$ cat src/rtl/unmask_buf_pkg.sv
// Shared defaults and helpers for the unmasking output buffer.
package unmask_buf_pkg;

    localparam int UNMASK_K_WIDTH_DEF = 32;
    localparam int UNMASK_DEPTH_DEF   = 4;

    // Highest occupancy at which the upstream stage may still advance; one slot
    // stays free for the word already sitting in the upstream output register.
    function automatic int ena_threshold(input int depth);
        return depth - 2;
    endfunction

endpackage

$ cat src/rtl/unmask_buf_mem.sv
// DEPTH x K_WIDTH storage: one synchronous write port, asynchronous read port, no reset.
module unmask_buf_mem
    import unmask_buf_pkg::*;
#(
    parameter int K_WIDTH = UNMASK_K_WIDTH_DEF,
    parameter int DEPTH   = UNMASK_DEPTH_DEF,
    localparam int AW     = $clog2(DEPTH)
) (
    input  logic               clk,
    input  logic               we_i,
    input  logic [AW-1:0]      waddr_i,
    input  logic [K_WIDTH-1:0] wdata_i,
    input  logic [AW-1:0]      raddr_i,
    output logic [K_WIDTH-1:0] rdata_o
);

    logic [K_WIDTH-1:0] mem_q [DEPTH];

    always_ff @(posedge clk) begin
        if (we_i) begin
            mem_q[waddr_i] <= wdata_i;
        end
    end

    assign rdata_o = mem_q[raddr_i];

endmodule

$ cat src/rtl/unmask_out_buffer.sv
// In-order output FIFO behind the 3-share unmasking stage; drives its ena for backpressure.
// Optional synchronous flush input i_clr is built when UNMASK_BUF_CLR_EN is defined.
module unmask_out_buffer
    import unmask_buf_pkg::*;
#(
    parameter int K_WIDTH = UNMASK_K_WIDTH_DEF,
    parameter int DEPTH   = UNMASK_DEPTH_DEF,
    localparam int AW     = $clog2(DEPTH)
) (
    input  logic               clk,
    input  logic               rst,
    input  logic [K_WIDTH-1:0] i_z,
    input  logic               i_vld,
    output logic               o_ena,
    output logic [K_WIDTH-1:0] o_data,
    output logic               o_valid,
    input  logic               i_ready,
`ifdef UNMASK_BUF_CLR_EN
    input  logic               i_clr,
`endif
    output logic [AW:0]        o_count
);

    localparam logic [AW:0] ENA_THR = (AW+1)'(ena_threshold(DEPTH));

    logic [AW-1:0]      wr_ptr_q, wr_ptr_d;
    logic [AW-1:0]      rd_ptr_q, rd_ptr_d;
    logic [AW:0]        count_q, count_d;
    logic               ena_q;
    logic               flush;
    logic               cap;
    logic               pop;
    logic [K_WIDTH-1:0] rd_data;

`ifdef UNMASK_BUF_CLR_EN
    assign flush = i_clr;
`else
    assign flush = 1'b0;
`endif

    // ena_q gates capture so a word held upstream during a stall is taken only once.
    assign o_ena   = ~rst & ~flush & (count_q <= ENA_THR);
    assign o_valid = (count_q != '0);
    assign cap     = i_vld & ena_q & ~flush & ~rst;
    assign pop     = o_valid & i_ready & ~flush;
    assign o_data  = o_valid ? rd_data : '0;
    assign o_count = count_q;

    always_comb begin
        wr_ptr_d = wr_ptr_q;
        rd_ptr_d = rd_ptr_q;
        count_d  = count_q;
        if (cap) begin
            wr_ptr_d = wr_ptr_q + 1'b1;
        end
        if (pop) begin
            rd_ptr_d = rd_ptr_q + 1'b1;
        end
        if (cap && !pop) begin
            count_d = count_q + 1'b1;
        end else if (pop && !cap) begin
            count_d = count_q - 1'b1;
        end
    end

    always_ff @(posedge clk) begin
        if (rst || flush) begin
            wr_ptr_q <= '0;
            rd_ptr_q <= '0;
            count_q  <= '0;
            ena_q    <= 1'b0;
        end else begin
            wr_ptr_q <= wr_ptr_d;
            rd_ptr_q <= rd_ptr_d;
            count_q  <= count_d;
            ena_q    <= o_ena;
        end
    end

    unmask_buf_mem #(
        .K_WIDTH (K_WIDTH),
        .DEPTH   (DEPTH)
    ) u_mem (
        .clk     (clk),
        .we_i    (cap),
        .waddr_i (wr_ptr_q),
        .wdata_i (i_z),
        .raddr_i (rd_ptr_q),
        .rdata_o (rd_data)
    );

endmodule
$ cat config.mk
export PLATFORM = ihp-sg13g2
export DESIGN_NAME = unmask_out_buffer
export DESIGN_NICKNAME = d
export VERILOG_FILES = /design/src/rtl/unmask_buf_pkg.sv /design/src/rtl/unmask_buf_mem.sv /design/src/rtl/unmask_out_buffer.sv
export SDC_FILE = /design/constraint.sdc
export NUM_CORES = 1
export LEC_CHECK = 0
export BUFFER_PORTS_ARGS = -buffer_cell sg13g2_buf_4
export CORE_MARGIN = 20
export CORE_UTILIZATION = 33
export CTS_BUF_LIST = sg13g2_buf_16
export DETAILED_ROUTE_END_ITERATION = 16
export SLEW_MARGIN = 20
export SYNTH_ARGS = -nofsm -noshare
export SYNTH_HDL_FRONTEND = slang
export SYNTH_SLANG_ARGS = --single-unit
$ cat constraint.sdc
create_clock -name clk -period 1 [get_ports clk]
set_clock_uncertainty 0.05 [all_clocks]
set_input_delay 0.05 -clock clk [delete_from_list [all_inputs] [get_ports clk]]
set_output_delay 0.05 -clock clk [all_outputs]
set_load 0.02 [all_outputs]
After elaboration in Yosys (flattened, before gate mapping)
Memory sizes are Yosys's and may differ from the RTL's. A register that Yosys moved wholly into a read port is not among the register bits.
Cells that the tools add are included.
{"block": "totals", "inputBits": 36, "reg_bits": 8, "output_inout_bits": 37, "word_cells": 28, "ramBits": 128, "mem_count": 1}
{"block": "classes", "n_reduce_logical": 6, "add_sub_neg": 4, "mux": 7, "order_cmp": 1, "n_bitwise": 5}
{"memory": "u_mem.mem_q", "depth": 4, "width": 32, "read_ports": 1, "rd_clocked_by_memory_dff": 1, "wr": 1, "line": "unmask_buf_mem.sv:17", "source": "logic [K_WIDTH-1:0] mem_q [DEPTH];"}
{"cell": "$mux 32", "n": 1}
{"cell": "$mux 3", "n": 2}
{"cell": "$add 2x1->2 const B", "n": 2}
{"cell": "$and 1x1->1", "n": 4}
{"cell": "$mux 2", "n": 2}
{"cell": "$add 3x1->3 const B", "n": 1}
{"cell": "$le 3x2->1 const B", "n": 1}
{"cell": "$reduce_bool 3->1", "n": 1}
{"cell": "$sub 3x1->3 const B", "n": 1}
{"cell": "$logic_and 1x1->1", "n": 2}
{"cell": "$logic_not 1->1", "n": 2}
{"cell": "$mux 1", "n": 2}
{"cell": "$reduce_bool 2->1", "n": 1}
{"cell": "$not 1->1", "n": 1}

Depth between registers and ports, before layout
Gate-level depths: netlist of run 1.
{"block": "logic_depth", "word_depth": 6, "ltp_mapped": 7, "ltp_nobuf": 4}

By module
From an unflattened synthesis of run 1, not the netlist that was laid out.
{"block": "unflattened", "hier_cells": 398, "hier_area_um2": 11352.7}
{"mod": "unmask_buf_mem", "area_per_inst_um2": 10211.4, "seq_area_each_um2": 6270.6, "instances": 1, "cells_per_inst": 317}
{"mod": "unmask_out_buffer", "area_per_inst_um2": 1141.3, "seq_area_each_um2": 391.9, "instances": 1, "cells_per_inst": 81}

Worst setup path before layout of run 1
OpenSTA, ideal clock, no wires.
{"block": "synth_path", "path_type": "register to register", "from": "reg ena_q", "to": "mem u_mem.mem_q[3][10] (netlist bit)", "setup_ns": 0.122, "path_buffers": 3, "synth_period_minus_slack_ns": 1.115, "path_slack_ns": -0.115, "required_ns": 0.828, "arrival_ns": 0.944, "path_stages_with_launch": 8, "cell_sequence": "dfrbpq_1 > nand3b_1 > buf_4 > or2_1 > buf_4 > nor2_2 > buf_8 > mux2_1"}
{"block": "synth_between", "elab_chain_cells": 4}
{"element": "from (decl)", "line": "unmask_out_buffer.sv:29", "source": "logic ena_q;"}
{"element": "from (signal assigned)", "line": "unmask_out_buffer.sv:76", "source": "ena_q <= o_ena;"}
{"element": "$and 1x1->1 (2 in series)", "line": "unmask_out_buffer.sv:44", "source": "assign cap = i_vld & ena_q & ~flush & ~rst;"}
{"element": "$mux 1", "line": "unmask_buf_mem.sv:20", "source": "if (we_i) begin"}
{"element": "$mux 1 (not written as such)", "line": "unmask_buf_mem.sv:21", "source": "mem_q[waddr_i] <= wdata_i;"}
{"element": "to (decl)", "line": "unmask_buf_mem.sv:17"}
No other way between the ends.

==> metrics.txt, run 1 <==
Leak 1200 nW; final max-slew violation count 0; type of the worst setup path register to output port; Top-Level Pins 73; max-fanout violation count 1; Core ar. 33700 sq um; # rows 48; reported max-cap violation count 0; CP max stage cell mux4_1; Final setup viols 160; Top FF cell, synth dfrbpq_1; drt total wl 20900 um; first-pass GRT wire length 32900 um; tap cells 0; GRT Util Overall 5.69%; Crit path max-delay family buffers and inverters; Hold WC Path Type input port to register; Final Cycle Share 120%; sequential area share after synthesis 59.1%; Peak VDD IR 0.00927 V; #FFs+latches synth 138; final routed DRC violation total 0; routability cong. 0.512; routed vias/inst 5.22; worst-margin pin slew 0.156 ns; worst slack, placed -0.139 ns; reg-to-reg slack, setup -0.13 ns; Avg Synthesized Cell Area 28.6 sq um; maximum clock rate 831 MHz; status finished, violations left; Die Width 226 um; slack of the critical path -0.203 ns; routed via count 3892; WL per Instance 28.1 um; Required @ worst endpoint 0.90 ns; RSZ-0062 raised after global routing yes; full die area 51100 sq um; Setup TNS -14.72 ns; Synth Instances 399; fin util 51.9%; failing checks max-fanout violations, negative setup slack; router iterations before antenna repair 4; Cell Chain, Critical Path buf_8, buf_2, mux4_1, and2_1, buf_4; share of post-route cells with drive strength above 1 24.7%; CTS H-tree depth 5; Num Clock Sinks 138; IO Port Bufs 72; crit start category register; post-synthesis cell type count 26; CTS Buffer Depth 3; Cell Area, Synth 11400 sq um; Initial Util 33.9%; placed cells 630; Worst Path Max Fanout 7; pin count of the biggest net entering global routing 17; Clock Tree Root buf_16; Fin. Hold Viols 0; Iteration-0 DRC Markers 84; post-route cell area 17500 sq um; detailed-placement wirelength estimate 15100 um; sum of buffers and inverters on the critical path 3; Die Ht 226 um; Arr. time, crit path 1.10 ns; Ys Warns 1; PD cells 1150 nW/um^2; vias in the first global route 4536; antenna-violating nets left 0; clock slew at reported path FFs 0.02 ns; max incr delay on CP 0.24 ns; area grow syn2layout 53.2%; grt ovf 0; ANT cells 0; Slew headroom 93.8%; initial antenna violation count 0; CTS tree built; Clock Latency Late Sink 0.28 ns; cts bufs inserted 49; CP endpoint kind output port; Post-Layout Cell Count 745; Tmin final 1.20 ns; Cell Area, Placed 14100 sq um; Layout Nets 773
## path summary, 6_finish.rpt
check,from,endpoint,cells after the start
hold / removal,i_vld,wr_ptr_q[1],6
hold reg to reg,u_mem.mem_q[1][4],u_mem.mem_q[1][4],1
setup / recovery,register,o_data[21],5
setup reg to reg,ena_q,u_mem.mem_q[2][18],6
## cells in the mapped netlist (2+ instances only)
master    count  area, sq um
dfrbpq_1    138         6760
mux2_1      128         2320
and2_1       33          299
mux4_1       32         1220
buf_1        12         87.1
buf_8        12          283
nor2_1        7         50.8
xnor2_1       4         58.1
a21oi_1       3         27.2
buf_2         3         27.2
inv_1         3         16.3
nand3_1       3         27.2
buf_4         2         29.0
nand3b_1      2         25.4
nor2_2        2         21.8
nor3_1        2         18.1
nor3_2        2         32.7
or3_1         2         25.4
xor2_1        2         29.0
## flip-flops by register name, summed over array words and instances, names as in the netlist, named ones only
signal and count:
u_mem.mem_q 128, o_count 3, rd_ptr_q 2, ena_q 1, wr_ptr_q 2
## worst register-to-register path, delay by kind of cell (launching register included)
| kind | cells | stage delay, ns |
|---|---|---|
| DFF | 1 | 0.17 |
| muxes | 1 | 0.16 |
| buffers and inverters | 3 | 0.37 |
| and+or+nand+nor | 2 | 0.26 |
## placed cells by master, fill, tap and decap left out
master         netlist  layout
a21oi_2              0       1
nor3_2               2       3
mux4_1              32      32
buf_1               12      23
inv_1                3      13
a21o_1               1       1
nand3_1              3       3
or3_1                2       1
buf_4                2      74
nor3_1               2       1
nand3b_1             2       2
and2_1              33      30
dlygate4sd3_1        0      34
nand4_1              1       1
xor2_1               2       2
mux2_1             128     128
buf_2                3       8
a21oi_1              3       2
nand2_1              1       1
or2_1                1       1
dfrbpq_1           138     136
nor2_1               7       6
xnor2_1              4       4
nor4_1               1       1
and2_2               0       3
tiehi                1     138
buf_8               12      22
nor2_2               2       3
or3_2                0       1
buf_16               0      67
dfrbpq_2             0       2
and3_1               1       1
## kinds of logic after synthesis
group	count (synthesis)	synth area share (%)
compound gates	4	0.349
xor+xnor	6	0.762
buf+inv	32	3.87
flops	138	59.1
mux	160	31.0
other cells	1	0.0635
simple gates	58	4.83
## layout make-up
cell class | count | area [sq um]
multi-input combinational | 228 | 4240
fill | 1713 | 16200
clock inverter | 10 | 54.4
sequential | 138 | 6760
inverter | 3 | 16.3
tie | 138 | 1000
timing repair buffer | 179 | 3200
clock buffer | 49 | 2220
## power by group
part / internal (W) / switching [W] / total (W)
clock network: 0.00711 / 0.00240 / 0.00952
registers: 0.00845 / 0.000247 / 0.00869
logic: 0.00121 / 0.000636 / 0.00185
total: 0.0168 / 0.00328 / 0.0201
## repair_timing
item / 4_1_cts / 5_1_grt
resized for setup: 28 / 19
setup buffers: 17 / 7
pin swaps: 9 / 23
endpoints found under the hold margin: 132 / 0
setup endpoints to repair: 161 / 165
hold buffers: 34 / 0
## routing by layer
layer | vias up | GRT usage, % | routed length, um
Metal2 | 1732 | 14.4 | 11900
Metal1 | 2148 | - | -
Metal5 | - | 0 | 0
Metal3 | 12 | 8.94 | 8990
Metal4 | 0 | 0.0258 | 13
## stage by stage
| step | hold WS (ns) | power (W) |
|---|---|---|
| floorplan | 0.129 | 0.00974 |
| global placement | 0.206 | 0.0103 |
| detailed placement | 0.208 | 0.0104 |
| CTS | 0.145 | 0.0201 |
| global route | 0.201 | 0.0206 |
| finish | 0.175 | 0.0201 |
Power figures use the tool's default switching activity.
==> inputs of run 2 (changes only) <==
==> constraint.sdc (replaced) <==
create_clock -name clk -period 1 [get_ports clk]
set_clock_uncertainty 0.05 [all_clocks]
set_input_delay 0.2 -clock clk [delete_from_list [all_inputs] [get_ports clk]]
set_output_delay 0.2 -clock clk [all_outputs]
set_load 0.02 [all_outputs]
==> run 2 against run 1 <==
  * The flow still finishes with violations (max-fanout violations, negative setup slack)
  * Utilization barely moved
  * Die area unchanged
  * Sequential power about the same
  * First-iteration DRC count rose by 38%
  * Highest routed layer is now Metal5
  * Worst hold slack got worse by 0.11 ns
  * Critical path type unchanged
==> metrics.txt, run 2 (synthesized netlist as in run 1, its figures left out) <==
router iterations before antenna repair 4; Final setup viols 165; cts bufs inserted 49; # fillers 1709; # rows 48; Peak VDD IR 0.0136 V; hold_sp i_z[14]; tap cells 0; vias in the first global route 4441; routed via count 3856; GRT Util Overall 5.73%; Metal3 wire length 9590 um; Die Ht 226 um; initial antenna violation count 0; RR Startpoint ena_q; final routed DRC violation total 0; RSZ-0062 raised after global routing yes; Hold WC Path Type input port to register; CTS H-tree depth 5; Initial Util 33.9%; Worst Path Max Fanout 5; share of post-route cells with drive strength above 1 28.5%; antenna-violating nets left 0; first-pass GRT wire length 32900 um; Iteration-0 DRC Markers 116; Core ar. 33700 sq um; maximum clock rate 737 MHz; detailed-placement wirelength estimate 15400 um; max-fanout violation count 1; pin count of the biggest net entering global routing 17; slack of the critical path -0.357 ns; fin util 52.0%; PD cells 1150 nW/um^2; failing checks max-fanout violations, negative setup slack; worst-margin pin slew 0.144 ns; grt ovf 0; Required @ worst endpoint 0.75 ns; area grow syn2layout 53.3%; Clock Tree Root buf_16; reg-to-reg slack, setup -0.15 ns; IO Port Bufs 72; Metal4 routed WL 136 um; WL per Instance 30.3 um; most flop-heavy register u_mem.mem_q; Clock Latency Late Sink 0.29 ns; clock slew at reported path FFs 0.02 ns; Register-to-Register Path Depth 6; drt total wl 21700 um; Tmin final 1.36 ns; CTS tree built; most frequent cells in the layout 138 x tiehi, 134 x dfrbpq_1, 128 x mux2_1; sink of the worst hold path u_mem.mem_q[1][14]; Top-Level Pins 73; Setup TNS -26.77 ns; Arr. time, crit path 1.11 ns; crit start category register; Tot Pwr 0.0202 W; ANT cells 0; routability cong. 0.499; most common cell after layout, fill and taps aside tiehi; Leak 1220 nW; type of the worst setup path register to output port; routed vias/inst 5.39; CP endpoint kind output port; final max-slew violation count 0; R2R Path End u_mem.mem_q[1][4]; Layout Nets 743; Fin. Hold Viols 0; reported max-cap violation count 0; hold depth 2; full die area 51100 sq um; Die Width 226 um; max FFs per register 128; Slew headroom 94.3%; status finished, violations left; Num Clock Sinks 138; Final Cycle Share 136%; CTS Buffer Depth 3; WL Metal2 11900 um
==> run 2: cell count changes in the layout (fill, tap and decap cells not counted), sizes merged <==
cell,change
buf,+4
dlygate4sd3,-34
inv,+1
==> run 2: per-stage QoR <==
step                setup WS [ns]  instance area, sq um  hold slack, ns  instances
floorplan                  -0.172                 12600           0.249        536
CTS                        -0.387                 17200          0.0466        712
detailed placement         -0.222                 14300           0.261        636
global route               -0.433                 17500          0.0284        716
global placement           -0.185                 14300           0.258        636
finish                     -0.357                 17500          0.0682        716
==> run 2: routing by layer <==
metal / up-vias / track usage, % / part of all wire (%)
Metal5: - / 0 / 0.060
Metal1: 2090 / - / -
Metal3: 42 / 9.37 / 44
Metal2: 1719 / 14.0 / 55
Metal4: 5 / 0 / 0.63
==> run 2: repair_timing <==
action | 4_1_cts | 5_1_grt
pin swaps | 23 | 20
hold endpoints to repair | 0 | 0
hold buffers | 0 | 0
setup endpoints to repair | 165 | 169
resized for setup | 59 | 29
setup buffers | 16 | 6
==> run 2: power by group <==
| group | switching (W) | total, W | internal, W |
|---|---|---|---|
| registers | 0.000260 | 0.00871 | 0.00845 |
| clock network | 0.00242 | 0.00954 | 0.00712 |
| logic | 0.000638 | 0.00190 | 0.00126 |
==> run 2: worst max path at each step <==
stage / startpoint / to / cells past startpoint
2_1_floorplan: rst / u_mem.mem_q[3][10] / 7
3_3_place_gp: rst / u_mem.mem_q[1][13] / 7
3_5_place_dp: rst / u_mem.mem_q[1][30] / 6
4_1_cts: register / o_data[24] / 5
5_1_grt: register / o_data[24] / 5
6_report: register / o_data[22] / 5
==> run 2: area by class of cell <==
| class | instances | area (sq um) | area share (%) |
|---|---|---|---|
| clock buffers | 49 | 2220 | 12.7 |
| inverters | 3 | 16.3 | 0.0932 |
| repair buffers | 149 | 3180 | 18.2 |
| multi-input cells | 228 | 4270 | 24.4 |
| flip-flops and latches | 138 | 6770 | 38.6 |
| tie cells | 138 | 1000 | 5.72 |
| clock inverters | 11 | 59.9 | 0.342 |
==> run 2: worst max-delay path: stages, from the launching register on <==
cell	delay [ns]
dfrbpq_2	0.20
buf_8	0.11
buf_16	0.08
mux4_1	0.22
and2_1	0.11
buf_4	0.10
==> inputs of run 3 (changes only) <==
Settings changed: BUFFER_PORTS_ARGS -buffer_cell sg13g2_buf_4 to not set, CTS_BUF_LIST sg13g2_buf_16 to not set, DONT_BUFFER_PORTS set to 1.
==> run 3 against run 2 <==
  * The flow still finishes with violations (max-fanout violations, negative setup slack)
  * Clock power fell by 29%
  * Count of clock-buffer cells in the layout rose by 1
  * Via count fell by 4.0%
  * Largest cell class unchanged
  * Sequential share of layout area rose by 4.0 points
  * Global-route usage fell by 0.28 points
  * Wire length fell by 5.6%
  * Fmax fell by 1.4%
  * Sequential cell count did not move
  * Non-clock buffer count fell by 47
  * Critical path type unchanged
==> metrics.txt, run 3 (synthesized netlist as in run 1, its figures left out) <==
Tmin final 1.38 ns; failing checks max-fanout violations, negative setup slack; Crit path max-delay family multiplexers; ANT cells 0; Slew headroom 92.9%; Top cell by count, worst path buf_8; maximum clock rate 726 MHz; Final Cycle Share 138%; initial antenna violation count 0; Cell Chain, Critical Path buf_8, buf_8, mux4_1, and2_2; Fin. Hold Viols 0; most frequent cells in the layout 138 x tiehi, 137 x dfrbpq_1, 128 x mux2_1; first-pass GRT wire length 31100 um; WL per Instance 30.6 um; routability cong. 0.491; area grow syn2layout 38.7%; most common cell after layout, fill and taps aside tiehi; CP max stage cell mux4_1; status finished, violations left; type of the worst setup path register to output port; Clock Latency Late Sink 0.37 ns; router iterations before antenna repair 4; vias in the first global route 4249; tap cells 0; Num Clock Sinks 138; GRT Util Overall 5.45%; Clock Tree Root buf_8; Peak VDD IR 0.0120 V; RSZ-0062 raised after global routing yes; slack of the critical path -0.377 ns; final routed DRC violation total 0; Initial Util 33.9%; detailed-placement wirelength estimate 14600 um; share of post-route cells with drive strength above 1 21.4%; CTS H-tree depth 5; CP endpoint kind output port; Top-Level Pins 73; PD cells 1080 nW/um^2; Arr. time, crit path 1.13 ns; CTS tree built; cts bufs inserted 49; pin count of the biggest net entering global routing 17; Setup TNS -19.05 ns; max FFs per register 128; fin util 47.0%; Leak 1260 nW; clock slew at reported path FFs 0.02 ns; crit start category register; max incr delay on CP 0.23 ns; sum of buffers and inverters on the critical path 2; Layout Nets 696; Worst Path Max Fanout 7; Final setup viols 159; Hold WC Path Type input port to register; most flop-heavy register u_mem.mem_q; antenna-violating nets left 0; Die Ht 226 um; grt ovf 0; reg-to-reg slack, setup -0.08 ns; Die Width 226 um; Iteration-0 DRC Markers 106; full die area 51100 sq um; routed via count 3701; IO Port Bufs 0; final max-slew violation count 0; routed vias/inst 5.53; Core ar. 33700 sq um; # rows 48; drt total wl 20500 um; max-fanout violation count 1; CTS Buffer Depth 3; reported max-cap violation count 0; worst-margin pin slew 0.178 ns; Required @ worst endpoint 0.75 ns
run 3: changes by cell type in the layout (fill, tap and decap cells not counted), moves of 13 or more:
cell	delta
and2_2	+22
buf_16	-39
and2_1	-22
buf_8	+13
dlygate4sd3_1	+35
buf_4	-57
run 3: per-layer routing:
metal   wire (um)  vias to the layer above  global-route usage (%)
Metal1          -                     1994                       -
Metal3       9350                       24                    9.07
Metal2      11000                     1683                    13.2
Metal5          0                        -                       0
Metal4        102                        0                       0
run 3: where the power goes:
part	internal (W)	switching [W]
registers	0.00844	0.000243
logic	0.00104	0.000586
clock network	0.00478	0.00201
total	0.0143	0.00283
run 3: area by class of cell:
| class | instances | area, sq um |
|---|---|---|
| fill | 1856 | 17900 |
| sequential | 138 | 6760 |
| multi-input combinational | 228 | 4310 |
| timing repair buffer | 102 | 2190 |
| clock buffer | 50 | 1510 |
| tie | 138 | 1000 |
| clock inverter | 10 | 54.4 |
| inverter | 3 | 16.3 |
run 3: worst reg2reg max path, stage by stage, from the launching register on:
cell and delay (ns):
dfrbpq_1 0.17, nand3b_1 0.11, buf_2 0.12, buf_2 0.09, buf_8 0.08, or3_1 0.15, a21o_1 0.12, a21oi_2 0.06
run 3: path summary, 6_finish.rpt:
check                      from  cells past startpoint                  to
max                    register                      4          o_data[19]
min                     i_ready                      3          o_count[1]
max reg2reg               ena_q                      7          o_count[1]
min reg2reg  u_mem.mem_q[0][22]                      1  u_mem.mem_q[0][22]
run 3: stage by stage:
step           std cells  cell area [sq um]  power, W  hold WS (ns)  setup WS, ns
2_1_floorplan        536              12600   0.00980         0.249        -0.172
3_3_place_gp         558              13100    0.0101         0.209        -0.118
3_5_place_dp         558              13100    0.0102         0.213        -0.218
4_1_cts              659              15700    0.0172       0.00525        -0.416
5_1_grt              669              15900    0.0176        0.0275        -0.449
6_report             669              15900    0.0171        0.0425        -0.377
run 3: timing repair:
| item | 4_1_cts | 5_1_grt |
|---|---|---|
| hold buffers | 34 | 1 |
| setup buffers | 7 | 9 |
| resized for setup | 61 | 13 |
| endpoints found under the hold margin | 138 | 1 |
| pin swaps | 32 | 10 |
| endpoints found under the setup margin | 156 | 171 |
